===== config.mk =====
export PLATFORM = ihp-sg13g2
export DESIGN_NAME = pmem_loader
export DESIGN_NICKNAME = d
export VERILOG_FILES = /design/src/rtl/mc_pkg.sv /design/src/rtl/pmem_loader.sv
export SDC_FILE = /design/constraint.sdc
export NUM_CORES = 1
export LEC_CHECK = 0
export ABC_CLOCK_PERIOD_IN_PS = 1980
export BUFFER_PORTS_ARGS = -buffer_cell sg13g2_buf_2
export CAP_MARGIN = 15
export CORE_MARGIN = 24
export CORE_UTILIZATION = 45
export CTS_CLUSTER_DIAMETER = 150
export CTS_CLUSTER_SIZE = 6
export DETAILED_ROUTE_END_ITERATION = 10
export HOLD_SLACK_MARGIN = 0.1
export PLACE_DENSITY = 0.65
export SETUP_SLACK_MARGIN = 0.02
export SLEW_MARGIN = 15
export SYNTH_ARGS = -nofsm -noshare
export SYNTH_HDL_FRONTEND = slang
export SYNTH_SLANG_ARGS = --single-unit

===== constraint.sdc =====
create_clock -name clk -period 1.98 [get_ports clk]
set_input_delay 0.396 -clock clk [delete_from_list [all_inputs] [get_ports clk]]
set_output_delay 0.396 -clock clk [all_outputs]
set_load 0.005 [all_outputs]

===== src/rtl/mc_pkg.sv =====
// Shared definitions for the 12-bit microcontroller: loader FSM states,
// instruction width and pipeline stage encodings.
package mc_pkg;

    localparam int unsigned InstrW = 12;

    typedef enum logic [2:0] {
        LdIdle,
        LdLen,
        LdHi,
        LdLo,
        LdWrite,
        LdCsum,
        LdDone,
        LdErr
    } ld_state_e;

    // The stage sequencer only pulses the loader's start while in StageLoad.
    typedef enum logic [1:0] {
        StageLoad    = 2'b00,
        StageFetch   = 2'b01,
        StageDecode  = 2'b10,
        StageExecute = 2'b11
    } stage_e;

endpackage


===== src/rtl/pmem_loader.sv =====
// Program-memory loader: receives a LEN / (HI,LO)* / CSUM byte frame, writes
// 12-bit words to consecutive addresses from 0 and verifies the checksum.
module pmem_loader
    import mc_pkg::*;
#(
    parameter int unsigned ADDR_W = 8
) (
    input  logic              clk,
    input  logic              rst,
    input  logic              start,
    input  logic              in_valid,
    input  logic [7:0]        in_data,
    output logic              in_ready,
    output logic              pmem_we,
    output logic [ADDR_W-1:0] pmem_addr,
    output logic [InstrW-1:0] pmem_wdata,
    output logic              busy,
    output logic              load_done,
    output logic              load_err
);

    ld_state_e         state_q, state_d;
    logic [ADDR_W-1:0] addr_q, addr_d;
    logic [7:0]        sum_q, sum_d;
    logic [7:0]        rem_q, rem_d;
    logic [3:0]        hi_q, hi_d;
    logic [InstrW-1:0] wdata_q, wdata_d;
    logic              accept;

    always_ff @(posedge clk) begin
        if (rst) begin
            state_q <= LdIdle;
            addr_q  <= '0;
            sum_q   <= '0;
            rem_q   <= '0;
            hi_q    <= '0;
            wdata_q <= '0;
        end else begin
            state_q <= state_d;
            addr_q  <= addr_d;
            sum_q   <= sum_d;
            rem_q   <= rem_d;
            hi_q    <= hi_d;
            wdata_q <= wdata_d;
        end
    end

    always_comb begin
        state_d   = state_q;
        addr_d    = addr_q;
        sum_d     = sum_q;
        rem_d     = rem_q;
        hi_d      = hi_q;
        wdata_d   = wdata_q;
        in_ready  = 1'b0;
        pmem_we   = 1'b0;
        busy      = 1'b1;
        load_done = 1'b0;
        load_err  = 1'b0;

        unique case (state_q)
            LdLen, LdHi, LdLo, LdCsum: in_ready = 1'b1;
            default:                   in_ready = 1'b0;
        endcase
        accept = in_valid && in_ready;

        case (state_q)
            LdIdle: begin
                busy = 1'b0;
                if (start) begin
                    state_d = LdLen;
                    addr_d  = '0;
                    sum_d   = '0;
                end
            end
            LdLen: begin
                if (accept) begin
                    if (in_data == 8'd0) begin
                        state_d = LdErr;
                    end else begin
                        rem_d   = in_data;
                        state_d = LdHi;
                    end
                end
            end
            LdHi: begin
                if (accept) begin
                    if (in_data[7:4] != 4'd0) begin
                        state_d = LdErr;
                    end else begin
                        hi_d    = in_data[3:0];
                        sum_d   = sum_q + in_data;
                        state_d = LdLo;
                    end
                end
            end
            LdLo: begin
                if (accept) begin
                    wdata_d = {hi_q, in_data};
                    sum_d   = sum_q + in_data;
                    state_d = LdWrite;
                end
            end
            LdWrite: begin
                pmem_we = 1'b1;
                addr_d  = addr_q + ADDR_W'(1);
                rem_d   = rem_q - 8'd1;
                // rem_q counts words still to write, including this one
                state_d = (rem_q == 8'd1) ? LdCsum : LdHi;
            end
            LdCsum: begin
                if (accept) begin
                    state_d = (in_data == sum_q) ? LdDone : LdErr;
                end
            end
            LdDone, LdErr: begin
                busy      = 1'b0;
                load_done = (state_q == LdDone);
                load_err  = (state_q == LdErr);
                if (start) begin
                    state_d = LdLen;
                    addr_d  = '0;
                    sum_d   = '0;
                end
            end
            default: state_d = LdIdle;
        endcase
    end

    assign pmem_addr  = addr_q;
    assign pmem_wdata = wdata_q;

endmodule


==> metrics.txt <==
status completed; Setup Fix Bufs, Post-CTS 0; Core Area 10200 um^2; P_leak 307 nW; vias in the first global route 2498; slew of the pin with the lowest slew margin 0.325 ns; grt total ovfl 0; initial antenna violation count 0; simple-gate share of the synthesized area 26.8%; Sw Share 29.7%; Layout area overhead 15.0%; Flop pwr share 53.8%; unrepaired setup endpoints after global routing false; Final Hold Vio Count 0; die area 23100 um^2; skew final 0.00843 ns; MaxCap Viol Count 0; Mapped Cells 336; final slew viol count 0; #FFs+latches synth 43; critical path's slowest cell dfrbpq_1; crit share post-route 77.4%; final WL 9480 um; Final Power 2.52 mW; Logic pwr share 30.9%; Max Root-Sink Buffers 2; CTS Hold Buffers Added 0; Rows 26; CP most frequent cell inv_1; DRC viols 0; Crit path largest cell delay 0.25 ns; pre-CTS WS 0.361 ns; WL Metal3 4220 um; Synth warnings 1; NetSw 750 uW; Fillers 587; Initial DRT Pass Iterations 4; Die X 152 um; register area share after synthesis 43.2%; commonest non-fill, non-tap cell in the layout nand2_1; initial core utilization 47.8%; Clock Power Share 15.3%; final hold slack 0.298 ns; routed vias 2555; post-route setup TNS 0 ns; Crit. End Element output pin; CP Buf/Inv Count 4; # clock sinks 43; first-pass GRT wire length 15200 um; # Taps 0; PostCTS Resize Cnt 0; Slew HR 87.0%; Buffers on Ports 36; die height 152 um; H-tree levels 3; mux share of post-synthesis cell area 2.27%; peak supply drop 5.19 mV; Metal4 wire length 341 um; layout cell share with drive strength beyond 1 13.2%; post-layout net count 440; DRT iter0 DRCs 164; max-fanout violation count 0; critical path fanouts, max 8; TritonCTS Buffers 9; crit path DAT 1.14 ns; Overall Global Routing Usage 5.65%; Setup Crit Path Kind reg2out; utilization after layout 55.0%; cell area after synthesis 4870 um^2; crit-path cells inv_1 > nand3_1 > inv_1 > buf_1 > buf_2; CP startpoint kind register; setup violators final 0; Clk Latency, worst-skew pair 0.24 ns; wl on Metal2 4880 um; Tightest Hold Check Type reg2reg; count of unique library cells instantiated by Yosys 36; most frequent cells in the layout nand2_1 (44), dfrbpq_1 (43), tiehi (43); CTS tree done; Max Clk Rate 653 MHz; WL/cell 22.0 um; Compound-Gate Fraction of Synth Area 19.2%; Clock Root Buffer buf_4; CP top delay family buffers and inverters; main combinational cell family by area after synthesis simple AND/OR/NAND/NOR gates; Pint 1.77 mW; Top-Level Pins 37; hpwl dp 7410 um; XOR/XNOR share of the synthesized area 2.09%; Power per Cell Area 450 nW/um^2; Final WS setup 0.448 ns; clock-pin slew on the worst setup and hold paths 0.05 ns; number of diodes 0; Via density 5.93; RePlAce Congestion 0.493; WP data required 1.58 ns; Antenna Nets Post-Route 0; Post-Syn Area per Cell 14.5 um^2; min cycle time layout 1.53 ns; largest net degree at the start of global routing 9
==> flip-flops by register name (all words and copies together) (netlist names) <==
name        count
hi_q            4
state_q         3
sum_q           8
rem_q           8
pmem_wdata     12
pmem_addr       8
==> layout make-up <==
type / instances / area, um^2 / area share [%]
clock inverters: 5 / 27.2 / 0.486
repair buffers: 58 / 486 / 8.68
multi-input cells: 258 / 2460 / 43.8
inverters: 15 / 83.5 / 1.49
clock buffers: 9 / 131 / 2.33
flip-flops and latches: 43 / 2110 / 37.6
tie cells: 43 / 312 / 5.57
==> synth_stat cells <==
cell / n / area (um^2)
and2_1: 5 / 45.4
nor2_2: 2 / 21.8
mux2_1: 5 / 90.7
buf_8: 3 / 70.8
nand2_2: 2 / 21.8
nor2b_2: 1 / 12.7
nand3_1: 11 / 99.8
xnor2_1: 6 / 87.1
buf_4: 3 / 43.5
nand2b_1: 4 / 36.3
or2_1: 5 / 45.4
nor3_1: 17 / 154
nor4_2: 1 / 21.8
a21oi_2: 2 / 29.0
inv_1: 14 / 76.2
buf_2: 5 / 45.4
inv_2: 1 / 7.26
dfrbpq_1: 43 / 2110
o21ai_1: 32 / 290
or4_1: 3 / 43.5
buf_1: 8 / 58.1
tiehi: 1 / 7.26
nand3b_1: 1 / 12.7
a221oi_1: 5 / 72.6
nor4_1: 3 / 32.7
mux2_2: 1 / 20.0
nand4_1: 7 / 76.2
a21o_1: 7 / 88.9
or2_2: 2 / 21.8
nand2_1: 44 / 319
nor2b_1: 6 / 54.4
a21oi_1: 30 / 272
a22oi_1: 17 / 184
and3_1: 2 / 25.4
nor2_1: 36 / 261
xor2_1: 1 / 14.5
==> through the flow <==
stage | instances | area, um^2
final | 431 | 5600
after global routing | 431 | 5600
after CTS | 431 | 5600
after detailed placement | 417 | 5450
after global placement | 417 | 5450
after floorplan | 378 | 5180
==> path summary, 6_finish.rpt <==
| path | from | slack (ns) | cells past startpoint | end |
|---|---|---|---|---|
| setup reg to reg | state_q[1] | 0.50 | 9 | pmem_addr[2] |
| setup / recovery | state_q[1] | 0.45 | 5 | pmem_we |
| hold reg to reg | pmem_wdata[7] | 0.30 | 2 | pmem_wdata[7] |
| hold / removal | pmem_wdata[7] | 0.30 | 2 | pmem_wdata[7] |
==> layer usage <==
| layer | global-route usage [%] | part of all wire, % | vias to the layer above |
|---|---|---|---|
| Metal5 | 0 | 0.44 | - |
| Metal1 | - | - | 1350 |
| Metal2 | 14.4 | 51 | 1138 |
| Metal3 | 8.80 | 45 | 65 |
| Metal4 | 0.0580 | 3.6 | 2 |
==> power by group through the flow <==
stage               clock, mW  sequential, mW  combinational (mW)
global route            0.441            1.36               0.874
floorplan                   0            1.36               0.612
global placement            0            1.37               0.769
finish                  0.386            1.36               0.780
detailed placement          0            1.37               0.773
CTS                     0.400            1.36               0.776
==> tightest hold or removal path: stages, from the launching register on <==
cell	delay (ns)
dfrbpq_1	0.18
nand2_1	0.03
a21oi_1	0.05
==> cell families after synthesis <==
group	Yosys count
AO/OA/AOI/OAI	93
XOR/XNOR	7
buffers and inverters	34
flip-flops	43
multiplexers	6
other	1
AND/OR/NAND/NOR	152
Note: power is estimated with default switching activity, not from simulation.
